==> src/rtl/bip_uart_ctrl.sv <==
// Host-side run controller for the BIP CPU: waits for the start command over the UART,
// runs the CPU while counting cycles, then reports PC, accumulator and cycle count as a 6-byte frame.
module bip_uart_ctrl #(
  parameter int                       len_addr  = 11,
  parameter int                       len_data  = 16,
  parameter int                       len_count = 16,
  parameter int                       len_byte  = 8,
  parameter logic [len_byte-1:0]      cmd_start = 8'h53
) (
  input  logic                 clk,
  input  logic                 reset,
  input  logic                 rx_done,
  input  logic [len_byte-1:0]  rx_data,
  input  logic                 tx_done,
  input  logic                 cpu_done,
  input  logic [len_addr-1:0]  pc,
  input  logic [len_data-1:0]  acc_data,
  output logic                 start,
  output logic                 tx_start,
  output logic [len_byte-1:0]  tx_data,
  output logic                 busy
);

  typedef enum logic [2:0] {
    IDLE,
    START,
    RUN,
    SEND,
    WAIT_TX
  } state_t;

  localparam logic [2:0] last_index = 3'd5;

  state_t                state_reg, state_next;
  logic [2:0]            index_reg, index_next;
  logic [len_count-1:0]  count_reg, count_next;
  logic [len_addr-1:0]   pc_lat_reg, pc_lat_next;
  logic [len_data-1:0]   acc_lat_reg, acc_lat_next;
  logic [len_count-1:0]  cnt_lat_reg, cnt_lat_next;

  logic                  start_reg;
  logic                  tx_start_reg;
  logic [len_byte-1:0]   tx_data_reg;
  logic                  busy_reg;

  // Frame words are taken from the *next* latched values so the first byte can be
  // loaded on the same edge that captures the CPU result.
  logic [15:0]           frame_word [4];
  logic [len_byte-1:0]   frame_byte [8];

  assign frame_word[0] = 16'(pc_lat_next);
  assign frame_word[1] = 16'(acc_lat_next);
  assign frame_word[2] = 16'(cnt_lat_next);
  assign frame_word[3] = 16'h0000;

  generate
    for (genvar gi = 0; gi < 4; gi++) begin : g_frame
      assign frame_byte[2*gi]   = frame_word[gi][15:8];
      assign frame_byte[2*gi+1] = frame_word[gi][7:0];
    end
  endgenerate

  always_comb begin
    state_next   = state_reg;
    index_next   = index_reg;
    count_next   = count_reg;
    pc_lat_next  = pc_lat_reg;
    acc_lat_next = acc_lat_reg;
    cnt_lat_next = cnt_lat_reg;
    case (state_reg)
      IDLE: begin
        if (rx_done && (rx_data == cmd_start)) begin
          state_next = START;
        end
      end
      START: begin
        count_next = '0;
        state_next = RUN;
      end
      RUN: begin
        if (cpu_done) begin
          pc_lat_next  = pc;
          acc_lat_next = acc_data;
          cnt_lat_next = count_reg;
          index_next   = 3'd0;
          state_next   = SEND;
        end else if (count_reg != {len_count{1'b1}}) begin
          count_next = count_reg + 1'b1;
        end
      end
      SEND: begin
        state_next = WAIT_TX;
      end
      WAIT_TX: begin
        if (tx_done) begin
          if (index_reg == last_index) begin
            state_next = IDLE;
          end else begin
            index_next = index_reg + 3'd1;
            state_next = SEND;
          end
        end
      end
      default: begin
        state_next = IDLE;
      end
    endcase
  end

  always_ff @(posedge clk or negedge reset) begin
    if (!reset) begin
      state_reg    <= IDLE;
      index_reg    <= 3'd0;
      count_reg    <= '0;
      pc_lat_reg   <= '0;
      acc_lat_reg  <= '0;
      cnt_lat_reg  <= '0;
      start_reg    <= 1'b0;
      tx_start_reg <= 1'b0;
      tx_data_reg  <= '0;
      busy_reg     <= 1'b0;
    end else begin
      state_reg    <= state_next;
      index_reg    <= index_next;
      count_reg    <= count_next;
      pc_lat_reg   <= pc_lat_next;
      acc_lat_reg  <= acc_lat_next;
      cnt_lat_reg  <= cnt_lat_next;
      // Outputs follow the state being entered so each pulse lines up with its state.
      start_reg    <= (state_next == START);
      tx_start_reg <= (state_next == SEND);
      busy_reg     <= (state_next != IDLE);
      if (state_next == SEND) begin
        tx_data_reg <= frame_byte[index_next];
      end
    end
  end

  assign start    = start_reg;
  assign tx_start = tx_start_reg;
  assign tx_data  = tx_data_reg;
  assign busy     = busy_reg;

endmodule

==> config.mk <==
export PLATFORM = ihp-sg13g2
export DESIGN_NAME = bip_uart_ctrl
export DESIGN_NICKNAME = d
export VERILOG_FILES = /design/src/rtl/bip_uart_ctrl.sv
export SDC_FILE = /design/constraint.sdc
export NUM_CORES = 1
export LEC_CHECK = 0
export BUFFER_PORTS_ARGS = -buffer_cell sg13g2_buf_2
export CORE_MARGIN = 35
export CORE_UTILIZATION = 60
export CTS_CLUSTER_DIAMETER = 150
export DETAILED_ROUTE_END_ITERATION = 10
export PLACE_DENSITY = 0.89
export SLEW_MARGIN = 20
export SYNTH_ARGS = -nofsm -noshare
export SYNTH_HDL_FRONTEND = slang
export SYNTH_SLANG_ARGS = --single-unit
==> constraint.sdc <==
create_clock -name clk -period 3.17 [get_ports clk]
set_input_delay 0.634 -clock clk [delete_from_list [all_inputs] [get_ports clk]]
set_output_delay 0.634 -clock clk [all_outputs]
set_load 0.01 [all_outputs]
After elaboration in Yosys (flattened, before gate mapping)
Index checks and enable logic that the tools add are counted. W data, S select, Z words.

Bitwise logic cells: 1. Reductions and logical operators: 5. Muxes and demuxes: 21. Magnitude comparators: 1. Equal/unequal tests: 11. $add $sub $neg: 2.

Operators with widths (number): $mux W16 (6); $pmux W16 S2 (1); $bmux W8 S3 (1); $mux W11 (2); $mux W3 (6); $add A16 B1 Y16 const B (1); $mux W8 (2); $ne A16 B16 Y1 const B (1); $pmux W3 S5 (1); $eq A3 B2 Y1 const B (3); $eq A8 B7 Y1 const B (1); $eq A3 B1 Y1 const B (2); $eq A3 B3 Y1 const B (2); $pmux W3 S2 (1); $ge A4 B4 Y1 const B (1); $ne A2 B2 Y1 const B (2); $not A3 Y4 (1); $add A3 B1 Y3 const B (1); $logic_not A3 Y1 (1); $reduce_and A3 Y1 (1); $reduce_bool A3 Y1 (1); $mux W2 (1); $reduce_bool A2 Y1 (1); $logic_and A1 B1 Y1 (1).

Input port bits: 40. Bits in registers: 76. Logic and storage cells: 51. Output and inout port bits: 11.

Longest topological paths before layout
Gate-level depths: netlist of the first run.

Depth after elaboration: 8. Mapped depth: 9.

Least setup slack after synthesis of the first run
OpenSTA, ideal clock, no wires.

Kind: input to register. Start: input tx_done. End: register tx_data_reg[1] (netlist: tx_data[1]). Stages: 7. Setup time: 124 ps. Required time: 3046 ps. Path slack: 1601 ps. Data arrival time: 1445 ps. Path through: and2_1 -> buf_1 -> nand2_1 -> buf_2 -> a221oi_1 -> a221oi_1 -> or4_1.

Word-level cells in the longest chain between the ends: 6. Elaborated cells between the ends (all ways): 9. Those cells by class: 1 x eq/ne; 7 x mux; 1 x bitwise.

Ends and longest elaborated chain: from (decl) (line 14) `input logic tx_done,`; $mux W3 (line 95) `if (tx_done) begin`; $pmux W3 S2 (line 70) `case (state_reg)`; $not A3 Y4 (implied by the code) (line 134) `tx_data_reg <= frame_byte[index_next];`; $bmux W8 S3 (line 134); $mux W8 (implied by the code) (2 in a row) (line 134); to (signal assigned) (line 134); to (decl) (line 43) `logic [len_byte-1:0] tx_data_reg;`.

Several ways; a longest one is shown, not always the timed one. The select of a mux whose other input is x is not followed. A chain may end at the register's enable or synchronous reset.

Final worst setup path of the first run
Start: input cpu_done. End: register tx_data_reg[0] (netlist: tx_data[0]).

Word-level cells in the longest chain between the ends: 6. Elaborated cells between the ends (all ways): 15. Those cells by class: 1 x eq/ne; 13 x mux; 1 x bitwise.

Ends and longest elaborated chain: from (decl) (line 15) `input logic cpu_done,`; $mux W3 (line 81) `if (cpu_done) begin`; $pmux W3 S2 (line 70); $not A3 Y4 (implied by the code) (line 134); $bmux W8 S3 (line 134); $mux W8 (implied by the code) (2 in a row) (line 134).

Several ways; a longest one is shown, not always the timed one. The select of a mux whose other input is x is not followed.

==> impl_metrics.ini, run 1 <==
[outcome]
status = finished with violations
violations = fanout limit

[yosys]
ys_ff_latch = 76
yosysTopAreaCell = dfrbpq_1
yosys_warnings = 1
ys_types = 34
yosysTopAreaCellShare_pct = 49.2
yosysMostFrequentCell = dfrbpq_1
synth_fp_nets = 505
postSynthCellCount = 465
syn_area_um2 = 7570
ys_seq_area_share_pct = 49.2
syn_avg_cell_area_um2 = 16.3
ys_top_cells_by_count = dfrbpq_1, o21ai_1, nand2_1
ys.flop_type = dfrbpq_1
synth_area_leaders = dfrbpq_1, o21ai_1, mux2_1

[placement]
gp_congestion = 0.524
io_buffers = 50
place_hpwl_um = 12600

[clock_network]
cts.clk_slew.worst_paths_ps = 30
cts_buffers = 17
cts_resized = 0
hold_buffers = 0
cts.sinks = 76
cts_root_buf = buf_4
clock_latency_ps = 340
cts_tree = done
post-cts-setup-buffers = 0
cts_max_level = 4
clock_tree.buffer_depth = 2

[detailed_routing]
wl_um = 16200
ant_nets = 0
wl_metal3_um = 7020
remaining_drc_errors = 0
wl_metal2_um = 8150
wl_per_cell_um = 30.2
avgViaCountPerCell = 7.07
drt_iter0_markers = 277
num_vias = 3783
route.metal4.wl_um = 964
first_pass_iters = 4

[setup_path]
r2r_cells = 8
ff2ff_setup_slack_ps = 1390
endpoint_kind = register
arrival_ps = 2120
setup.worst_path.start_class = primary input
critPathMaxFanout = 8
r2r_start = state_reg[2]
r2r-end = tx_data[0]
critical_path_class = in -> reg
crit_path_start = cpu_done
cp.required_ps = 3390

[power_and_ir_drop]
swShare_pct = 26.7
power_frac_clock_pct = 18.3
p_comb_share_pct = 24.8
power_density_nw_per_um2 = 418
p_sw_mw = 0.931
power_leakage_nw = 269
pwr-share-seq_pct = 56.8
peakVddDrop_mv = 4.54
p_int_mw = 2.56
power.total_mw = 3.49

[sta]
rsz0062_at_grt = false
maxSlewHeadroom_pct = 85.8
layout_min_cycle_time_ps = 1900
worst_slew_pin_slew_ps = 357
fin_skew_ps = 7.02
min_period_over_period_pct = 60.0
fin_setup_tns_ps = 0
hold_viol = 0
maxSlewViolCount = 0
fanout_violations = 1
finalSetupViolCount = 0
max_clock_freq_ghz = 0.526

[floorplan]
start_util_pct = 63.9
io_pins = 51
die_w_um = 182
nWellTaps = 0
core-area_um2 = 11800
dieArea_um2 = 33200
num_rows = 28
dieHeight_um = 182

[hold_path]
hold_end = cnt_lat_reg[4]
hold_class = reg -> reg
min_from = cnt_lat_reg[4]
hold_depth = 2

[cells_and_area]
drive_gt1_share_pct = 14.0
antennaDiodeCount = 0
multi_input_area_um2 = 3290
final_nets = 573
syn_to_final_growth_pct = 10.3
fillers = 548
regArea_um2 = 3720

[grt]
antenna_found_initial = 0
grt_pass1_vias = 3663
grt.total_usage_pct = 6.40
grt_pass1_wl_um = 24700
overflow = 0
grt_max_degree = 17

[job]
drv_cap = 0
how the worst max path moves through the flow:
stage,to,depth (start not counted)
3_3_place_gp,tx_data[0],9
5_1_grt,tx_data[2],9
2_1_floorplan,tx_data[1],7
3_5_place_dp,tx_data[0],9
4_1_cts,pc_lat_reg[5],7
6_report,tx_data[0],9
cells in the final DEF, fill, tap and decap left out:
cell and instances:
a21o_1 4, a21oi_1 34, a21oi_2 1, a221oi_1 18, a22oi_1 7, and2_1 13, and3_1 5, and4_1 2
buf_1 38, buf_2 50, buf_4 1, buf_8 16, dfrbpq_1 76, inv_1 38, mux2_1 24, nand2_1 37
nand2_2 1, nand2b_1 6, nand3_1 22, nand3b_1 6, nand4_1 11, nor2_1 20, nor2_2 3, nor2b_1 5
nor3_1 7, nor3_2 2, nor4_1 4, nor4_2 1, o21ai_1 59, or2_1 10, or3_1 5, or4_1 7
xnor2_1 1, xor2_1 1
area by class of cell:
| type | count | area share, % |
|---|---|---|
| repair buffers | 88 | 8.74 |
| multi-input cells | 316 | 39.5 |
| clock buffers | 17 | 4.70 |
| clock inverters | 4 | 0.261 |
| flip-flops and latches | 76 | 44.6 |
| inverters | 34 | 2.22 |
stage by stage:
stage / instances / instance area, µm² / util (%) / hold WS [ps] / setup slack [ps]
floorplan: 465 / 7570 / - / 263 / 1600
global placement: 514 / 7930 / 67.0 / 286 / 1080
detailed placement: 514 / 7930 / 67.0 / 288 / 982
CTS: 535 / 8340 / 70.5 / 297 / 1310
global route: 535 / 8340 / 70.5 / 315 / 1180
finish: 535 / 8340 / 70.5 / 298 / 1270
critical path: stages:
cell and delay (ps):
buf_2 80, nand2b_1 190, nor2_1 320, buf_1 220, buf_1 160, buf_1 190, a21oi_1 110, a221oi_1 110
or4_1 110
per-layer routing:
metal	track usage, %	part of all wire (%)	vias to the layer above
Metal3	10.1	43	181
Metal1	-	-	1838
Metal2	15.8	50	1760
Metal4	0.376	6.0	4
Metal5	0	0.27	-
cells by family after synthesis:
family                    count (synthesis)  synth area share [%]
muxes                                    24                  5.76
buffers and inverters                    73                  7.29
AOI/OAI and AO/OA                       123                  16.5
xor gates and xnor gates                  2                 0.384
DFF                                      76                  49.2
and+or+nand+nor                         167                  20.9
power by group through the flow:
stage	Sequential (mW)	Combinational (mW)	Clock, mW
floorplan	1.91	0.692	0
global placement	1.98	0.808	0
detailed placement	1.99	0.848	0
CTS	1.98	0.858	0.644
global route	2.01	0.957	0.681
finish	1.98	0.868	0.640
Power figures use the tool's default switching activity.
==> run 2, diff against run 1 <==
CORE_UTILIZATION = 53   (was 60)
PLACE_DENSITY = 0.83   (was 0.89)
clock period = 1.5 ns   (was 3.17 ns; I/O delays follow)
==> run 2 against run 1 <==
Net effect:
- the run still ends with fanout limit unresolved
- wire length is 2.1% higher
- count of clock-buffer cells in the layout unchanged
- sequential share of layout area is 1.0 points lower
- register-to-register slack worse by 1300 ps
- largest cell class unchanged
- clock power increased by 110%
- sequential power up 110%
- first-iteration DRC count is 15% lower
- die area up 8.0%
- combinational power increased by 120%
==> impl_metrics.ini, run 2 (same netlist as run 1, synthesis figures left out) <==
[setup_path]
r2r_cells = 7
endpoint_kind = register
cpMostUsedCell = buf_1
critPathMaxFanout = 7
path_buf_inv = 2
crit_path_top_delay_cell = dfrbpq_1
ff2ff_setup_slack_ps = 80
cp.required_ps = 1720
r2r-end = tx_data[0]
cp_top_family = simple AND/OR/NAND/NOR gates
r2r_start = state_reg[1]
arrival_ps = 1630
setup.worst_path.start_class = register
path_cells = buf_1 -> nor2b_1 -> buf_1 -> a21oi_2 -> o21ai_1 -> a221oi_1 -> or4_1
slowest_delay_ps = 230
critical_path_class = reg -> reg

[sta]
worst_slew_pin_slew_ps = 312
maxSlewViolCount = 0
finalSetupViolCount = 0
rsz0062_at_grt = false
min_period_over_period_pct = 94.4
fin_skew_ps = 9.44
fanout_violations = 1
max_clock_freq_ghz = 0.706
maxSlewHeadroom_pct = 87.6
hold_viol = 0
fin_setup_tns_ps = 0
layout_min_cycle_time_ps = 1420
holdWs_ps = 133

[detailed_routing]
drt_iter0_markers = 235
route.metal4.wl_um = 873
num_vias = 3884
first_pass_iters = 5
ant_nets = 0
wl_um = 16500
wl_metal2_um = 8580
wl_per_cell_um = 29.8
remaining_drc_errors = 0
avgViaCountPerCell = 7.01
wl_metal3_um = 7020

[grt]
grt_pass1_vias = 3803
overflow = 0
grt.total_usage_pct = 6.10
grt_pass1_wl_um = 25500
antenna_found_initial = 0
grt_max_degree = 17

[cells_and_area]
fin_area_um2 = 8530
final_common_cell = dfrbpq_1
final_nets = 592
antennaDiodeCount = 0
multi_input_area_um2 = 3300
fillers = 690
syn_to_final_growth_pct = 12.8
drive_gt1_share_pct = 15.3
regArea_um2 = 3720
layout_common_cells = dfrbpq_1, o21ai_1, buf_2

[power_and_ir_drop]
peakVddDrop_mv = 11.0
power_density_nw_per_um2 = 871
power_leakage_nw = 358

[hold_path]
hold_class = in -> reg
hold_depth = 3
min_from = pc[9]
hold_end = pc_lat_reg[9]

[floorplan]
start_util_pct = 56.0
dieHeight_um = 189
dieArea_um2 = 35900
core-area_um2 = 13500
die_w_um = 189
num_rows = 30
io_pins = 51
nWellTaps = 0

[clock_network]
post-cts-setup-buffers = 0
clock_tree.buffer_depth = 2
clock_latency_ps = 340
cts_root_buf = buf_4
cts.clk_slew.worst_paths_ps = 30
cts_max_level = 4
cts_buffers = 17
hold_buffers = 0
cts.sinks = 76
cts_tree = done

[placement]
place_area_um2 = 8110
gp_congestion = 0.512
place_hpwl_um = 13000
io_buffers = 50

[job]
drv_cap = 0

[outcome]
violations = fanout limit
status = finished with violations
[run 2: changes by cell type in the layout (fill, tap and decap cells not counted), sizes merged]
cell  change
buf      +19
[run 2: per-stage QoR]
stage	setup slack, ps	util (%)	instances	total power, mW
finish	84.4	63.2	554	7.43
global route	7.13	63.2	554	7.77
CTS	60.0	63.1	554	7.41
detailed placement	67.1	60.1	533	6.04
global placement	102	60.1	533	5.96
floorplan	265	-	465	5.49
[run 2: area by class of cell]
cell class	count	share of cell area, %
clock inverters	4	0.255
flip-flops and latches	76	43.6
clock buffers	17	4.59
inverters	34	2.17
multi-input cells	316	38.7
repair buffers	107	10.7
[run 2: worst max-delay path by stage]
stage	slack [ps]	cells past startpoint	start	to
2_1_floorplan	270	7	tx_done	tx_data[1]
3_3_place_gp	100	6	tx_done	tx_data[1]
3_5_place_dp	70	7	cpu_done	tx_data[1]
4_1_cts	60	6	state_reg[0]	tx_data[0]
5_1_grt	7	6	state_reg[0]	tx_data[4]
6_report	80	7	state_reg[1]	tx_data[0]
[run 2: routing by layer]
layer	global-route usage [%]	part of all wire, %	up-vias
Metal2	15.6	52	1823
Metal5	0	0.29	-
Metal3	9.37	42	175
Metal1	-	-	1881
Metal4	0.0239	5.3	5
[run 2: power breakdown]
part / switching (mW) / internal (mW)
Sequential: 0.371 / 3.82
Combinational: 1.06 / 0.828
Clock: 0.537 / 0.812
[run 2: worst reg2reg max path, delay by kind of cell (launching register included)]
family / cells / stage delay (ps)
AO/OA/AOI/OAI: 3 / 350
buffers and inverters: 2 / 350
AND/OR/NAND/NOR: 2 / 380
flip-flops: 1 / 230
[run 2: timing repair]
item,CTS,global route
gates resized for setup,0,2
setup endpoints to repair,0,12
endpoints found under the hold margin,0,0
==> run 3, diff against run 2 <==
CELL_PAD_IN_SITES_DETAIL_PLACEMENT = 0   (was not set)
CELL_PAD_IN_SITES_GLOBAL_PLACEMENT = 1   (was not set)
CORE_UTILIZATION = 42   (was 53)
PLACE_DENSITY = 0.82   (was 0.83)
==> run 3 against run 2 <==
Net effect:
- the flow still finishes with violations (fanout limit)
- sequential share of layout area is 0.15 points higher
- cell area is 0.34% lower
- hold slack better by 0.51 ps
- wire length is 2.9% lower
- sequential power hardly changed
- clock power hardly changed
- critical path type unchanged
- largest cell class unchanged
- highest routed layer unchanged
==> impl_metrics.ini, run 3 (same netlist as run 1, synthesis figures left out) <==
[outcome]
status = finished with violations
violations = fanout limit

[sta]
maxSlewViolCount = 0
layout_min_cycle_time_ps = 1380
fanout_violations = 1
fin_skew_ps = 3.97
holdWs_ps = 133
worst_slew_pin_slew_ps = 352
maxSlewHeadroom_pct = 85.9
finalSetupViolCount = 0
min_period_over_period_pct = 92.0
fin_setup_tns_ps = 0
rsz0062_at_grt = false
hold_viol = 0
max_clock_freq_ghz = 0.725

[detailed_routing]
drt_iter0_markers = 134
first_pass_iters = 4
wl_um = 16000
ant_nets = 0
avgViaCountPerCell = 6.53
wl_per_cell_um = 29.0
remaining_drc_errors = 0
num_vias = 3602

[power_and_ir_drop]
power_leakage_nw = 587
power_density_nw_per_um2 = 869
p_sw_mw = 1.93
p_int_mw = 5.45
pwr-share-seq_pct = 56.5
peakVddDrop_mv = 13.8
swShare_pct = 26.2
p_comb_share_pct = 25.4
power_frac_clock_pct = 18.1

[placement]
place_hpwl_um = 13000
io_buffers = 50
place_area_um2 = 8090
gp_congestion = 0.511

[floorplan]
die_w_um = 204
io_pins = 51
core-area_um2 = 17200
dieHeight_um = 204
nWellTaps = 0
num_rows = 34
start_util_pct = 44.0
dieArea_um2 = 41700

[cells_and_area]
final_nets = 590
final_common_cell = dfrbpq_1
syn_to_final_growth_pct = 12.4
drive_gt1_share_pct = 15.2
antennaDiodeCount = 0
layout_common_cells = dfrbpq_1, o21ai_1, buf_2
fin_area_um2 = 8500

[setup_path]
slowest_delay_ps = 250
cp.required_ps = 1710
arrival_ps = 1590
r2r-end = count_reg[4]
r2r_start = state_reg[0]
crit_path_top_delay_cell = dfrbpq_1
r2r_cells = 6
ff2ff_setup_slack_ps = 120
setup.worst_path.start_class = register
path_cells = nand2b_1 -> o21ai_1 -> nand2_1 -> buf_1 -> a21oi_1 -> o21ai_1
endpoint_kind = register
path_buf_inv = 1
cpMostUsedCell = o21ai_1
critical_path_class = reg -> reg
cp_top_family = simple AND/OR/NAND/NOR gates
critPathMaxFanout = 8

[grt]
antenna_found_initial = 0
grt_pass1_vias = 3723
grt_max_degree = 17
grt_pass1_wl_um = 24700
overflow = 0
grt.total_usage_pct = 5.12

[clock_network]
cts_max_level = 4
clock_latency_ps = 330
hold_buffers = 0
cts.clk_slew.worst_paths_ps = 30
cts_buffers = 17
cts_tree = done
cts_root_buf = buf_4
cts.sinks = 76
clock_tree.buffer_depth = 2

[hold_path]
hold_end = pc_lat_reg[10]
min_from = pc[10]
hold_depth = 3
hold_class = in -> reg

[job]
drv_cap = 0
run 3: changes by cell type in the layout (fill, tap and decap cells not counted):
cell | before | now
nand2b_1 | 5 | 6
buf_4 | 1 | 2
buf_1 | 49 | 47
nand2b_2 | 1 | 0
buf_8 | 18 | 17
run 3: repair_timing:
action                                  CTS  global route
resized for setup                         0             1
setup buffers                             0             0
endpoints found under the setup margin    0             2
run 3: area by class of cell:
cell class,instances,area [µm²]
fill,1007,8710
inverter,34,185
clock buffer,17,392
clock inverter,4,21.8
multi-input combinational,316,3290
timing repair buffer,105,887
sequential,76,3720
run 3: power groups by stage:
| stage | Sequential [mW] | Clock, mW | Combinational, mW |
|---|---|---|---|
| finish | 4.18 | 1.34 | 1.87 |
| global route | 4.24 | 1.44 | 2.07 |
| CTS | 4.18 | 1.36 | 1.86 |
| detailed placement | 4.21 | 0 | 1.85 |
| global placement | 4.20 | 0 | 1.80 |
| floorplan | 4.03 | 0 | 1.46 |
run 3: metrics by stage:
stage	total power, mW	worst slack, ps	instances	utilization, %
2_1_floorplan	5.49	265	465	-
3_3_place_gp	6.00	110	531	47.0
3_5_place_dp	6.06	104	531	47.0
4_1_cts	7.40	108	552	49.4
5_1_grt	7.75	35.6	552	49.4
6_report	7.39	120	552	49.4
run 3: worst min-delay path, cell delays in order:
cell and delay [ps]:
buf_2 60, nand2_1 30, o21ai_1 30
run 3: routing by layer:
| layer | up-vias | routed length, µm | GRT usage, % |
|---|---|---|---|
| Metal5 | - | 16 | 0 |
| Metal3 | 38 | 7590 | 8.94 |
| Metal1 | 1875 | - | - |
| Metal2 | 1687 | 8300 | 11.8 |
| Metal4 | 2 | 133 | 0 |
run 3: worst max path at each step:
stage	start	to	slack, ps	cells past startpoint
global placement	cpu_done	tx_data[1]	110	7
floorplan	tx_done	tx_data[1]	270	7
CTS	state_reg[0]	tx_data[0]	110	7
global route	state_reg[0]	count_reg[4]	40	6
finish	state_reg[0]	count_reg[4]	120	6
detailed placement	cpu_done	tx_data[1]	100	7
